## src/rtl/axi4_pkg.sv

```systemverilog
// Shared AXI4 definitions for the command master: response codes, the 4 KB rule, FSM states.
package axi4_pkg;

  localparam logic [1:0] RESP_OKAY   = 2'b00;
  localparam logic [1:0] RESP_EXOKAY = 2'b01;
  localparam logic [1:0] RESP_SLVERR = 2'b10;
  localparam logic [1:0] RESP_DECERR = 2'b11;

  localparam int unsigned BOUNDARY_4K = 4096;
  localparam int unsigned SPAN_W      = 17;

  typedef enum logic [2:0] {
    ST_IDLE,
    ST_AW,
    ST_W,
    ST_B,
    ST_AR,
    ST_R,
    ST_RSP
  } mst_state_t;

  // True when a burst starting at this page offset runs past the end of its 4 KB page.
  function automatic logic crosses_4k(input logic [11:0] addr, input logic [7:0] len,
                                      input logic [2:0] size);
    logic [SPAN_W-1:0] off;
    logic [SPAN_W-1:0] bytes;
    off   = SPAN_W'(addr);
    bytes = (SPAN_W'(len) + SPAN_W'(1)) << size;
    return (off + bytes) > SPAN_W'(BOUNDARY_4K);
  endfunction

endpackage

```

## src/rtl/axi4_cmd_master.sv

```systemverilog
// Single-outstanding AXI4 burst master: command/stream front end to AW/W/B or AR/R traffic.
// Illegal bursts (size > 4 bytes or crossing 4 KB) are answered locally with SLVERR.
module axi4_cmd_master
  import axi4_pkg::*;
#(
  parameter int unsigned DATA_WIDTH = 32,
  parameter int unsigned ADDR_WIDTH = 16
) (
  input  logic                  ACLK,
  input  logic                  ARESET,
  input  logic                  cmd_valid,
  output logic                  cmd_ready,
  input  logic                  cmd_write,
  input  logic [ADDR_WIDTH-1:0] cmd_addr,
  input  logic [7:0]            cmd_len,
  input  logic [2:0]            cmd_size,
  input  logic [DATA_WIDTH-1:0] wr_data,
  input  logic                  wr_valid,
  output logic                  wr_ready,
  output logic [DATA_WIDTH-1:0] rd_data,
  output logic                  rd_valid,
  input  logic                  rd_ready,
  output logic                  rd_last,
  output logic                  rsp_valid,
  output logic [1:0]            rsp_resp,
  output logic                  rsp_proto_err,
  output logic [ADDR_WIDTH-1:0] AWADDR,
  output logic [7:0]            AWLEN,
  output logic [2:0]            AWSIZE,
  output logic                  AWVALID,
  input  logic                  AWREADY,
  output logic [DATA_WIDTH-1:0] WDATA,
  output logic                  WVALID,
  output logic                  WLAST,
  input  logic                  WREADY,
  input  logic [1:0]            BRESP,
  input  logic                  BVALID,
  output logic                  BREADY,
  output logic [ADDR_WIDTH-1:0] ARADDR,
  output logic [7:0]            ARLEN,
  output logic [2:0]            ARSIZE,
  output logic                  ARVALID,
  input  logic                  ARREADY,
  input  logic [DATA_WIDTH-1:0] RDATA,
  input  logic [1:0]            RRESP,
  input  logic                  RVALID,
  input  logic                  RLAST,
  output logic                  RREADY
);

  mst_state_t            state, state_n;
  logic [ADDR_WIDTH-1:0] addr_q, addr_n;
  logic [7:0]            len_q, len_n;
  logic [2:0]            size_q, size_n;
  logic [7:0]            cnt_q, cnt_n;
  logic [1:0]            resp_q, resp_n;
  logic                  perr_q, perr_n;
  logic                  illegal_c;

  assign illegal_c = (cmd_size > 3'd2) || crosses_4k(cmd_addr[11:0], cmd_len, cmd_size);

  // Address/control registers are shared by the AW and AR channels; only the valid differs.
  assign AWADDR        = addr_q;
  assign AWLEN         = len_q;
  assign AWSIZE        = size_q;
  assign ARADDR        = addr_q;
  assign ARLEN         = len_q;
  assign ARSIZE        = size_q;
  assign WDATA         = wr_data;
  assign rd_data       = RDATA;
  assign rsp_resp      = resp_q;
  assign rsp_proto_err = perr_q;

  // State and burst bookkeeping registers.
  always_ff @(posedge ACLK or posedge ARESET) begin
    if (ARESET) begin
      state  <= ST_IDLE;
      addr_q <= '0;
      len_q  <= '0;
      size_q <= '0;
      cnt_q  <= '0;
      resp_q <= RESP_OKAY;
      perr_q <= 1'b0;
    end else begin
      state  <= state_n;
      addr_q <= addr_n;
      len_q  <= len_n;
      size_q <= size_n;
      cnt_q  <= cnt_n;
      resp_q <= resp_n;
      perr_q <= perr_n;
    end
  end

  // Next-state, bookkeeping updates and channel handshakes.
  always_comb begin
    state_n   = state;
    addr_n    = addr_q;
    len_n     = len_q;
    size_n    = size_q;
    cnt_n     = cnt_q;
    resp_n    = resp_q;
    perr_n    = perr_q;
    cmd_ready = 1'b0;
    AWVALID   = 1'b0;
    ARVALID   = 1'b0;
    WVALID    = 1'b0;
    WLAST     = 1'b0;
    wr_ready  = 1'b0;
    BREADY    = 1'b0;
    rd_valid  = 1'b0;
    rd_last   = 1'b0;
    RREADY    = 1'b0;
    rsp_valid = 1'b0;

    unique case (state)
      ST_IDLE: begin
        cmd_ready = !ARESET;
        if (cmd_valid && !ARESET) begin
          addr_n = cmd_addr;
          len_n  = cmd_len;
          size_n = cmd_size;
          cnt_n  = cmd_len;
          perr_n = 1'b0;
          if (illegal_c) begin
            resp_n  = RESP_SLVERR;
            state_n = ST_RSP;
          end else begin
            resp_n  = RESP_OKAY;
            state_n = cmd_write ? ST_AW : ST_AR;
          end
        end
      end
      ST_AW: begin
        AWVALID = 1'b1;
        if (AWREADY) state_n = ST_W;
      end
      ST_W: begin
        WVALID   = wr_valid;
        wr_ready = WREADY;
        WLAST    = (cnt_q == 8'd0);
        if (wr_valid && WREADY) begin
          if (cnt_q == 8'd0) state_n = ST_B;
          else               cnt_n   = cnt_q - 8'd1;
        end
      end
      ST_B: begin
        BREADY = 1'b1;
        if (BVALID) begin
          resp_n  = BRESP;
          state_n = ST_RSP;
        end
      end
      ST_AR: begin
        ARVALID = 1'b1;
        if (ARREADY) state_n = ST_R;
      end
      ST_R: begin
        rd_valid = RVALID;
        rd_last  = RLAST;
        RREADY   = rd_ready;
        if (RVALID && rd_ready) begin
          resp_n = resp_q | RRESP;
          // The beat counter, not RLAST, decides where the burst ends.
          if ((RLAST && cnt_q != 8'd0) || (!RLAST && cnt_q == 8'd0)) perr_n = 1'b1;
          if (cnt_q == 8'd0) state_n = ST_RSP;
          else               cnt_n   = cnt_q - 8'd1;
        end
      end
      ST_RSP: begin
        rsp_valid = 1'b1;
        state_n   = ST_IDLE;
      end
      default: state_n = ST_IDLE;
    endcase
  end

endmodule

```

## config.mk

```make
export PLATFORM = ihp-sg13g2
export DESIGN_NAME = axi4_cmd_master
export DESIGN_NICKNAME = d
export VERILOG_FILES = /design/src/rtl/axi4_pkg.sv /design/src/rtl/axi4_cmd_master.sv
export SDC_FILE = /design/constraint.sdc
export NUM_CORES = 1
export LEC_CHECK = 0
export BUFFER_PORTS_ARGS = -buffer_cell sg13g2_buf_2
export CAP_MARGIN = 20
export CORE_UTILIZATION = 30
export CTS_CLUSTER_DIAMETER = 100
export DETAILED_ROUTE_END_ITERATION = 10
export SLEW_MARGIN = 20
export SYNTH_ARGS = -nofsm -noshare
export SYNTH_HDL_FRONTEND = slang
export SYNTH_SLANG_ARGS = --single-unit
```

## constraint.sdc

```tcl
create_clock -name ACLK -period 7 [get_ports ACLK]
set_clock_uncertainty 0.15 [all_clocks]
set_input_delay 1.05 -clock ACLK [delete_from_list [all_inputs] [get_ports ACLK]]
set_output_delay 1.05 -clock ACLK [all_outputs]
set_load 0.01 [all_outputs]
```

==> results of run 1 <==
how the worst min path moves through the flow:
stage                            start                       to  slack [ns]  depth (start not counted)
2_1_floorplan     cnt_q[5]$_DFFE_PP0P_     cnt_q[5]$_DFFE_PP0P_        0.12                          2
3_3_place_gp   rsp_resp[0]$_DFFE_PP0P_  rsp_resp[0]$_DFFE_PP0P_        0.13                          2
3_5_place_dp   rsp_resp[0]$_DFFE_PP0P_  rsp_resp[0]$_DFFE_PP0P_        0.13                          2
4_1_cts        rsp_resp[0]$_DFFE_PP0P_  rsp_resp[0]$_DFFE_PP0P_        0.14                          2
5_1_grt        rsp_resp[0]$_DFFE_PP0P_  rsp_resp[0]$_DFFE_PP0P_        0.15                          2
6_report       rsp_resp[0]$_DFFE_PP0P_  rsp_resp[0]$_DFFE_PP0P_        0.13                          2
sequential cells by signal, summed over array words and instances, names as in the netlist:
signal         cells
ARSIZE             3
cnt_q              8
rsp_proto_err      1
state              3
ARLEN              8
ARADDR            16
rsp_resp           2
tightest hold or removal path: stages, from the launching register on:
cell and delay, ns:
dfrbpq_1 0.17, a21oi_1 0.04, a21oi_1 0.03
final cells by class:
class,instances,area [um^2],share of cell area [%]
multi-input combinational,390,4130,53.1
clock buffer,9,212,2.73
inverter,19,107,1.38
clock inverter,7,38.1,0.490
timing repair buffer,149,1280,16.5
sequential,41,2010,25.8
metrics by stage:
| step | instances | util, % | worst slack (ns) | power (uW) |
|---|---|---|---|---|
| floorplan | 587 | - | 3.89 | 890 |
| global placement | 599 | 30.7 | 3.40 | 1050 |
| detailed placement | 599 | 30.7 | 3.34 | 1050 |
| CTS | 615 | 31.8 | 3.53 | 1220 |
| global route | 615 | 31.8 | 3.27 | 1280 |
| finish | 615 | 31.8 | 3.51 | 1200 |
cell usage in the layout (no fill, tap or decap), types with 13 or more instances in the layout:
cell type	instances
inv_1	24
nand2b_1	14
nor2b_1	19
nand2_1	26
nor3_1	17
buf_2	110
a221oi_1	13
a21o_1	16
a21oi_1	38
nand3_1	24
buf_1	39
a22oi_1	17
nor2_1	38
mux2_1	29
and2_1	24
dfrbpq_1	41
o21ai_1	40
Yosys cell counts, types with 2 or more instances:
| cell | n | area [um^2] |
|---|---|---|
| nand2b_1 | 14 | 127 |
| a22oi_1 | 17 | 184 |
| inv_1 | 17 | 92.5 |
| a21oi_1 | 38 | 345 |
| and2_1 | 24 | 218 |
| nor3_1 | 17 | 154 |
| buf_1 | 108 | 784 |
| buf_4 | 11 | 160 |
| buf_8 | 11 | 259 |
| buf_2 | 6 | 54.4 |
| inv_2 | 2 | 14.5 |
| nand2_1 | 26 | 189 |
| and3_1 | 8 | 102 |
| xnor2_1 | 4 | 58.1 |
| nor4_1 | 5 | 54.4 |
| and4_1 | 9 | 131 |
| a221oi_1 | 13 | 189 |
| nand3b_1 | 5 | 63.5 |
| nor2_1 | 38 | 276 |
| nor2b_1 | 19 | 172 |
| o21ai_1 | 40 | 363 |
| xor2_1 | 3 | 43.5 |
| nand4_1 | 12 | 131 |
| dfrbpq_1 | 41 | 2010 |
| or3_1 | 2 | 25.4 |
| mux2_1 | 29 | 526 |
| nand3_1 | 24 | 218 |
| or4_1 | 10 | 145 |
| or2_1 | 10 | 90.7 |
| a21o_1 | 16 | 203 |
cell families (layout without fill, tap and decap cells):
group | Yosys count | count (layout) | share of synthesized area [%]
xor+xnor | 7 | 7 | 1.35
flops | 41 | 41 | 26.6
simple gates | 227 | 227 | 28.5
buf+inv | 156 | 184 | 18.7
compound gates | 126 | 126 | 17.4
mux | 30 | 30 | 7.48
power groups by stage:
stage | registers (uW) | clock network, uW | logic (uW)
after CTS | 537 | 168 | 510
after detailed placement | 538 | 0 | 509
after global placement | 538 | 0 | 508
after global routing | 548 | 177 | 556
final | 534 | 164 | 503
after floorplan | 536 | 0 | 354
metal layers:
layer	routed length (um)	part of all wire, %
Metal4	549	3.2
Metal2	8640	50
Metal3	8050	47
Metal5	0	0
==> impl_metrics.py, run 1 <==
metrics = {
    "outcome": {
        "run_status": "completed",
    },
    "critical_path": {
        "crit_top_cell": "a21o_1",
        "crit_start": "cmd_len[0]",
        "cp.depth": 14,
        "crit_type": "in2reg",
        "cp-start-kind": "primary input",
        "end_kind": "register",
        "worstPathCellList": "buf_2 -> buf_1 -> buf_1 -> nor2b_1 -> a22oi_1 -> a21o_1 -> o21ai_1 -> a221oi_1 -> a21o_1 -> or4_1 -> and4_1 -> or4_1 -> a21o_1 -> a221oi_1",
        "reg2reg_slack_ns": 4.76,
        "critPathMaxFanout": 8,
        "timing.rr.end": "cnt_q[3]$_DFFE_PP0P_",
        "path_buf_inv": 3,
        "crit_slowest_cell": "o21ai_1",
        "reg2reg_from": "cnt_q[0]$_DFFE_PP0P_",
        "reg2reg_depth": 12,
        "endpoint": "state[1]$_DFFE_PP0P_",
        "path_delay_family": "compound AO/OA/AOI/OAI gates",
        "slowest_delay_ns": 0.34,
        "worstPathRequired_ns": 6.88,
        "cp_data_arrival_time_ns": 3.37,
    },
    "logic_synthesis": {
        "syn_nets": 694,
        "avgSynthCellArea_um2": 12.9,
        "syn-cell-area_mm2": 0.00755,
        "synth_ff_type": "dfrbpq_1",
        "synth-seq-area-share_pct": 26.6,
        "synthCells": 587,
        "synth_cell_types": 38,
        "yosysWarnings": 1,
        "synth_seq_cells": 41,
    },
    "cells_and_area": {
        "num_antenna_cells": 0,
        "drive_gt1_share_pct": 20.7,
        "n_fill_cell": 1670,
        "nets": 717,
        "syn_to_final_growth_pct": 3.03,
        "final_area_mm2": 0.00777,
    },
    "clock_tree": {
        "insertion_delay_ns": 0.17,
        "clock_sinks": 41,
        "numCtsBuffers": 9,
        "clockBufferDepth": 2,
        "cts_root_buf": "buf_8",
        "cts_tree": "built",
        "cts_max_level": 3,
        "clk_pin_slew_ns": 0.03,
        "cts_setup_buffers": 0,
        "cts_resized": 0,
        "holdBufCountCts": 0,
    },
    "route": {
        "vias": 3947,
        "drt-total-wl_um": 17200,
        "drt-initial-drc-count": 176,
        "viasPerCell": 6.42,
        "wl_per_cell_um": 28.0,
        "drtAntennaViolNets": 0,
        "drt_pass1_iterations": 4,
        "drc": 0,
    },
    "power": {
        "seqPwrFrac_pct": 44.5,
        "power.switching_uw": 383,
        "clkPwrFrac_pct": 13.6,
        "netSwitchingFraction_pct": 31.9,
        "ir_drop_mv": 2.67,
        "p_per_area_mw_per_mm2": 154,
        "power_frac_comb_pct": 41.9,
        "power.leakage_uw": 1.08,
        "power.internal_uw": 816,
    },
    "timing": {
        "hold_viol": 0,
        "finalSetupViolCount": 0,
        "tightest_slew_ns": 0.466,
        "min_period_ns": 3.49,
        "fmax_mhz": 286,
        "drv_fanout": 0,
        "timing.hold.ws_ns": 0.131,
        "finalMaxSlewViolations": 0,
        "rsz0062_at_grt": "false",
        "setup_tns_ns": 0,
        "min_period_over_period_pct": 49.9,
        "max_slew_margin_pct": 81.4,
    },
    "grt": {
        "use_metal2_pct": 14.3,
        "grt_use_metal4_pct": 0.320,
        "first_global_vias": 4062,
        "grt_max_degree": 9,
        "grt_util_metal3_pct": 10.2,
        "grt_pass1_wl_um": 26700,
        "grt.busiest_layer": "Metal2",
        "antenna_found_initial": 0,
        "globalRoute.totalOverflow": 0,
        "track_usage_pct": 6.10,
    },
    "place": {
        "dp_hpwl_um": 14300,
        "place_area_mm2": 0.00752,
        "routabilityCongestion": 0.497,
        "io_buffers": 110,
    },
    "floorplanning": {
        "ios": 239,
        "die_h_um": 194,
        "row_count": 41,
        "nWellTaps": 0,
        "core_area_mm2": 0.0245,
        "dieArea_mm2": 0.0375,
        "die_w_um": 194,
        "initial_core_util_pct": 30.8,
    },
    "min_path": {
        "min_path_type": "reg2reg",
    },
    "run": {
        "cap_violations": 0,
    },
}
No activity file was read; power rests on OpenSTA's default activity.
==> run 2, diff against run 1 <==
==> constraint.sdc (replaced) <==
create_clock -name ACLK -period 3.5 [get_ports ACLK]
set_clock_uncertainty 0.15 [all_clocks]
set_input_delay 0.525 -clock ACLK [delete_from_list [all_inputs] [get_ports ACLK]]
set_output_delay 0.525 -clock ACLK [all_outputs]
set_load 0.01 [all_outputs]
==> run 2 against run 1 <==
Net effect:
- critical path depth is 1 lower
- die area stayed put
- clock-buffer cell count stayed put
- flip-flop and latch count stayed put
- combinational power is 97% higher
- sequential power is 100% higher
- worst setup slack worse by 3.0 ns
- design area hardly changed
- highest routed layer unchanged
==> impl_metrics.py, run 2 (synthesized netlist as in run 1, its figures left out) <==
metrics = {
    "outcome": {
        "run_status": "completed",
    },
    "critical_path": {
        "worstPathRequired_ns": 3.37,
        "crit_start": "cmd_len[1]",
        "critPathMaxFanout": 8,
        "reg2reg_from": "cnt_q[0]$_DFFE_PP0P_",
        "slowest_delay_ns": 0.35,
        "worstPathCellList": "buf_2 -> buf_1 -> and2_1 -> xor2_1 -> a21oi_1 -> o21ai_1 -> a221oi_1 -> a21o_1 -> or4_1 -> and4_1 -> or4_1 -> a21o_1 -> a221oi_1",
        "cp-start-kind": "primary input",
        "end_kind": "register",
        "cp_data_arrival_time_ns": 2.83,
        "reg2reg_slack_ns": 1.26,
        "crit_type": "in2reg",
        "path_buf_inv": 2,
        "crit_slowest_cell": "o21ai_1",
        "path_delay_family": "compound AO/OA/AOI/OAI gates",
    },
    "power": {
        "total_power_uw": 2400,
        "clkPwrFrac_pct": 13.9,
        "ir_drop_mv": 3.30,
        "p_per_area_mw_per_mm2": 308,
        "netSwitchingFraction_pct": 31.9,
        "power.leakage_uw": 1.07,
        "power.internal_uw": 1630,
        "seqPwrFrac_pct": 44.8,
        "power.switching_uw": 766,
        "power_frac_comb_pct": 41.3,
    },
    "timing": {
        "min_period_ns": 2.96,
        "fmax_mhz": 338,
        "hold_viol": 0,
        "setup_tns_ns": 0,
        "rsz0062_at_grt": "false",
        "drv_fanout": 0,
        "min_period_over_period_pct": 84.6,
        "max_slew_margin_pct": 73.7,
        "finalSetupViolCount": 0,
        "finalWorstSetupSlack_ns": 0.538,
        "finalMaxSlewViolations": 0,
        "tightest_slew_ns": 0.660,
    },
    "route": {
        "drt-total-wl_um": 17300,
        "drt-initial-drc-count": 262,
        "drc": 0,
        "wl_per_cell_um": 28.2,
        "vias": 4016,
        "drtAntennaViolNets": 0,
        "drt_pass1_iterations": 4,
        "viasPerCell": 6.53,
    },
    "clock_tree": {
        "insertion_delay_ns": 0.18,
        "clk_pin_slew_ns": 0.03,
        "numCtsBuffers": 9,
        "cts_setup_buffers": 0,
        "cts_tree": "built",
        "cts_max_level": 3,
        "clock_sinks": 41,
        "cts_resized": 0,
        "cts_root_buf": "buf_8",
        "clockBufferDepth": 2,
        "holdBufCountCts": 0,
    },
    "grt": {
        "grt_pass1_wl_um": 26500,
        "globalRoute.totalOverflow": 0,
        "antenna_found_initial": 0,
        "first_global_vias": 3959,
        "grt_max_degree": 9,
        "track_usage_pct": 6.17,
    },
    "min_path": {
        "min_path_type": "reg2reg",
        "min_from": "rsp_resp[0]$_DFFE_PP0P_",
    },
    "floorplanning": {
        "row_count": 41,
        "ios": 239,
        "die_h_um": 194,
        "dieArea_mm2": 0.0375,
        "core_area_mm2": 0.0245,
        "nWellTaps": 0,
        "die_w_um": 194,
        "initial_core_util_pct": 30.8,
    },
    "cells_and_area": {
        "nets": 717,
        "mostFrequentLayoutCells": "113 x buf_2, 41 x dfrbpq_1, 40 x o21ai_1, 38 x nor2_1, 38 x a21oi_1",
        "final_common_cell": "buf_2",
        "drive_gt1_share_pct": 21.1,
        "num_antenna_cells": 0,
        "syn_to_final_growth_pct": 3.10,
        "largest_reg_flops": 16,
        "n_fill_cell": 1674,
    },
    "place": {
        "dp_hpwl_um": 14400,
        "io_buffers": 110,
        "pre_cts_slack_ns": 0.402,
        "routabilityCongestion": 0.505,
    },
    "run": {
        "cap_violations": 0,
    },
}
-- run 2: changes by cell type in the layout (fill, tap and decap cells not counted) --
cell   delta
buf_2     +3
buf_1     -3
-- run 2: path summary, 6_finish.rpt --
check,to,depth (start not counted)
min in group asynchronous,rsp_proto_err$_DFFE_PP0P_,2
max in group asynchronous,ARADDR[10]$_DFFE_PP0P_,5
max,state[1]$_DFFE_PP0P_,13
min,rsp_resp[0]$_DFFE_PP0P_,2
max reg2reg,cnt_q[0]$_DFFE_PP0P_,13
min reg2reg,rsp_resp[0]$_DFFE_PP0P_,2
-- run 2: power by group through the flow --
stage / logic, uW / clock network (uW) / registers (uW)
after detailed placement: 1010 / 0 / 1080
final: 991 / 333 / 1080
after global routing: 1100 / 365 / 1100
after floorplan: 708 / 0 / 1070
after global placement: 1000 / 0 / 1080
after CTS: 1010 / 343 / 1080
-- run 2: per-layer routing --
layer	vias to the layer above	wire length, um	track usage, %
Metal2	1848	8280	14.7
Metal3	134	8110	10.1
Metal4	0	929	0.439
Metal5	-	0	0
Metal1	2034	-	-
-- run 2: final cells by class --
type / count / area, um^2 / area share, %
flip-flops and latches: 41 / 2010 / 25.8
clock inverters: 7 / 38.1 / 0.490
inverters: 19 / 107 / 1.38
multi-input cells: 390 / 4130 / 53.1
clock buffers: 9 / 212 / 2.73
repair buffers: 149 / 1290 / 16.5
-- run 2: worst register-to-register path, delay by kind of cell (launching register included) --
family | cells | stage delay [ns]
AOI/OAI and AO/OA | 2 | 0.25
and+or+nand+nor | 8 | 1.07
DFF | 1 | 0.23
buffers and inverters | 3 | 0.43
-- run 2: through the flow --
step                util [%]  cell area [um^2]  hold slack [ns]  instances
detailed placement      30.8              7530            0.132        599
floorplan                  -              7550            0.118        587
global placement        30.8              7530            0.125        599
finish                  31.8              7780            0.136        615
global route            31.8              7780            0.153        615
CTS                     31.8              7780            0.140        615
==> run 3, diff against run 2 <==
--- a/config.mk
+++ b/config.mk
@@ -5,6 +5,7 @@
 export SDC_FILE = /design/constraint.sdc
 export NUM_CORES = 1
 export LEC_CHECK = 0
+export ABC_AREA = 1
 export BUFFER_PORTS_ARGS = -buffer_cell sg13g2_buf_2
 export CAP_MARGIN = 20
 export CORE_UTILIZATION = 30
==> constraint.sdc (replaced) <==
create_clock -name ACLK -period 2.62 [get_ports ACLK]
set_clock_uncertainty 0.15 [all_clocks]
set_input_delay 0.393 -clock ACLK [delete_from_list [all_inputs] [get_ports ACLK]]
set_output_delay 0.393 -clock ACLK [all_outputs]
set_load 0.01 [all_outputs]
==> run 3 against run 2 <==
Net effect:
- synthesized area down 21%
- global-route usage about the same
- first-iteration DRC count is 44% lower
- critical path depth increased by 12
- design area fell by 13%
- register-to-register slack got worse by 0.72 ns
- critical path type unchanged
- largest cell class unchanged
- highest routed layer unchanged
==> impl_metrics.py, run 3 <==
metrics = {
    "floorplanning": {
        "die_h_um": 176,
        "ios": 239,
        "die_w_um": 176,
        "dieArea_mm2": 0.0308,
        "row_count": 36,
        "core_area_mm2": 0.0191,
        "initial_core_util_pct": 31.1,
        "nWellTaps": 0,
    },
    "outcome": {
        "run_status": "completed",
    },
    "critical_path": {
        "cp_data_arrival_time_ns": 2.45,
        "worstPathRequired_ns": 2.52,
        "reg2reg_depth": 14,
        "crit_type": "in2reg",
        "timing.rr.end": "state[0]$_DFFE_PP0P_",
        "slowest_delay_ns": 0.17,
        "reg2reg_from": "cnt_q[0]$_DFFE_PP0P_",
        "cp-start-kind": "primary input",
        "crit_slowest_cell": "o21ai_1",
        "critPathMaxFanout": 4,
        "path_buf_inv": 4,
        "path_delay_family": "simple AND/OR/NAND/NOR gates",
        "end_kind": "register",
        "crit_top_cell": "nand3_1",
        "reg2reg_slack_ns": 0.54,
    },
    "timing": {
        "drv_fanout": 0,
        "finalSetupViolCount": 0,
        "max_slew_margin_pct": 82.5,
        "finalWorstSetupSlack_ns": 0.0722,
        "finalMaxSlewViolations": 0,
        "fmax_mhz": 392,
        "min_period_ns": 2.55,
        "tightest_slew_ns": 0.439,
        "rsz0062_at_grt": "true",
        "min_period_over_period_pct": 97.2,
        "hold_viol": 0,
    },
    "logic_synthesis": {
        "synthTopCellsByArea": "dfrbpq_1 34%, buf_1 12%, nand2_1 10%, a21oi_1 7.0%, nor2_1 6.7%",
        "synth_ff_type": "dfrbpq_1",
        "syn-cell-area_mm2": 0.00593,
        "avgSynthCellArea_um2": 11.7,
        "synth_top_area_share_pct": 33.9,
        "yosysMostFrequentCell": "buf_1",
        "yosysTopAreaCell": "dfrbpq_1",
        "synth_seq_cells": 41,
        "synth_cell_types": 30,
        "synthTopCellsByCount": "98 x buf_1, 82 x nand2_1, 55 x nor2_1",
        "yosysWarnings": 1,
        "synthCells": 509,
        "synth-seq-area-share_pct": 33.9,
        "syn_nets": 616,
    },
    "place": {
        "dpl.cell_count": 540,
        "io_buffers": 110,
        "dp_hpwl_um": 11500,
        "pre_cts_slack_ns": -0.170,
        "place_area_mm2": 0.00628,
        "routabilityCongestion": 0.551,
    },
    "grt": {
        "grt_max_degree": 9,
        "track_usage_pct": 6.12,
        "grt_pass1_wl_um": 21300,
        "antenna_found_initial": 0,
        "globalRoute.totalOverflow": 0,
        "first_global_vias": 3334,
    },
    "route": {
        "drt-initial-drc-count": 147,
        "drc": 0,
        "vias": 3255,
        "viasPerCell": 5.74,
        "drtAntennaViolNets": 0,
        "drt_pass1_iterations": 4,
        "wl_per_cell_um": 25.1,
        "drt-total-wl_um": 14200,
    },
    "min_path": {
        "holdPathEnd": "rsp_proto_err$_DFFE_PP0P_",
        "min_from": "rsp_proto_err$_DFFE_PP0P_",
        "min_path_type": "reg2reg",
        "whs_path_depth": 2,
    },
    "cells_and_area": {
        "syn_to_final_growth_pct": 14.0,
        "stdcell_count": 567,
        "num_antenna_cells": 0,
        "largest_reg_flops": 16,
        "nets": 669,
        "final_area_mm2": 0.00676,
        "drive_gt1_share_pct": 26.5,
        "mostFrequentLayoutCells": "111 x buf_2, 71 x nand2_1, 57 x inv_1, 52 x nor2_1, 44 x a21oi_1",
        "final_common_cell": "buf_2",
    },
    "clock_tree": {
        "clk_pin_slew_ns": 0.03,
        "insertion_delay_ns": 0.18,
        "cts_tree": "built",
        "cts_root_buf": "buf_8",
        "clockBufferDepth": 2,
        "cts_max_level": 3,
        "clock_sinks": 41,
        "numCtsBuffers": 9,
    },
    "run": {
        "cap_violations": 0,
    },
    "power": {
        "power.internal_uw": 2080,
        "netSwitchingFraction_pct": 32.0,
        "p_per_area_mw_per_mm2": 453,
        "total_power_uw": 3060,
        "power_frac_comb_pct": 38.8,
        "clkPwrFrac_pct": 14.9,
        "power.leakage_uw": 0.792,
        "ir_drop_mv": 7.55,
        "seqPwrFrac_pct": 46.3,
        "power.switching_uw": 980,
    },
}
run 3: changes by cell type after synthesis, moves of 12 or more:
cell / delta
a21o_1: -12
a221oi_1: -12
a22oi_1: -12
and2_1: -22
inv_1: +33
mux2_1: -22
nand2_1: +56
nor2_1: +17
o21ai_1: -24
run 3: cell type report:
| cell class | count | area [um^2] |
|---|---|---|
| Fill cell | 1318 | 12300 |
| Multi-Input combinational cell | 313 | 2880 |
| Sequential cell | 41 | 2010 |
| Timing Repair Buffer | 146 | 1350 |
| Inverter | 51 | 279 |
| Clock buffer | 9 | 212 |
| Clock inverter | 7 | 38.1 |
run 3: power by group through the flow:
| stage | Clock, uW | Combinational, uW | Sequential, uW |
|---|---|---|---|
| CTS | 465 | 1190 | 1420 |
| global route | 493 | 1340 | 1450 |
| detailed placement | 0 | 1180 | 1430 |
| finish | 456 | 1190 | 1420 |
| global placement | 0 | 1150 | 1420 |
| floorplan | 0 | 737 | 1440 |
run 3: worst max-delay path by stage:
| stage | start | cells after the start | end | slack, ns |
|---|---|---|---|---|
| 2_1_floorplan | cmd_len[0] | 20 | state[0]$_DFFE_PP0P_ | 0.30 |
| 3_3_place_gp | cmd_len[0] | 26 | rsp_resp[1]$_DFFE_PP0P_ | 0.02 |
| 3_5_place_dp | cmd_len[0] | 26 | rsp_resp[1]$_DFFE_PP0P_ | -0.17 |
| 4_1_cts | cmd_len[0] | 26 | state[2]$_DFFE_PP0P_ | 0.03 |
| 5_1_grt | cmd_len[2] | 24 | state[2]$_DFFE_PP0P_ | -0.12 |
| 6_report | cmd_len[2] | 25 | state[2]$_DFFE_PP0P_ | 0.07 |
run 3: kinds of logic after synthesis:
| family | share of synthesized area (%) |
|---|---|
| AOI/OAI and AO/OA | 12.7 |
| xor gates and xnor gates | 3.43 |
| buffers and inverters | 18.7 |
| DFF | 33.9 |
| muxes | 2.14 |
| and+or+nand+nor | 29.2 |
run 3: what timing repair did:
item,CTS,global route
endpoints found under the setup margin,0,4
setup buffers,0,11
resized for setup,0,26
hold buffers,0,0
run 3: worst min-delay path: stages, from the launching register on:
cell,delay [ns]
dfrbpq_1,0.17
inv_1,0.03
a21oi_1,0.05
run 3: through the flow:
stage | setup TNS [ns] | hold WS (ns) | utilization, %
2_1_floorplan | 0 | 0.142 | -
3_3_place_gp | 0 | 0.134 | 32.9
3_5_place_dp | -0.613 | 0.135 | 32.9
4_1_cts | 0 | 0.145 | 34.3
5_1_grt | -0.458 | 0.170 | 35.5
6_report | 0 | 0.145 | 35.5
run 3: layer usage:
layer / global-route usage, % / wire length [um]
Metal2: 14.5 / 7300
Metal3: 10.2 / 6570
Metal4: 0.220 / 344
Metal5: 0 / 0
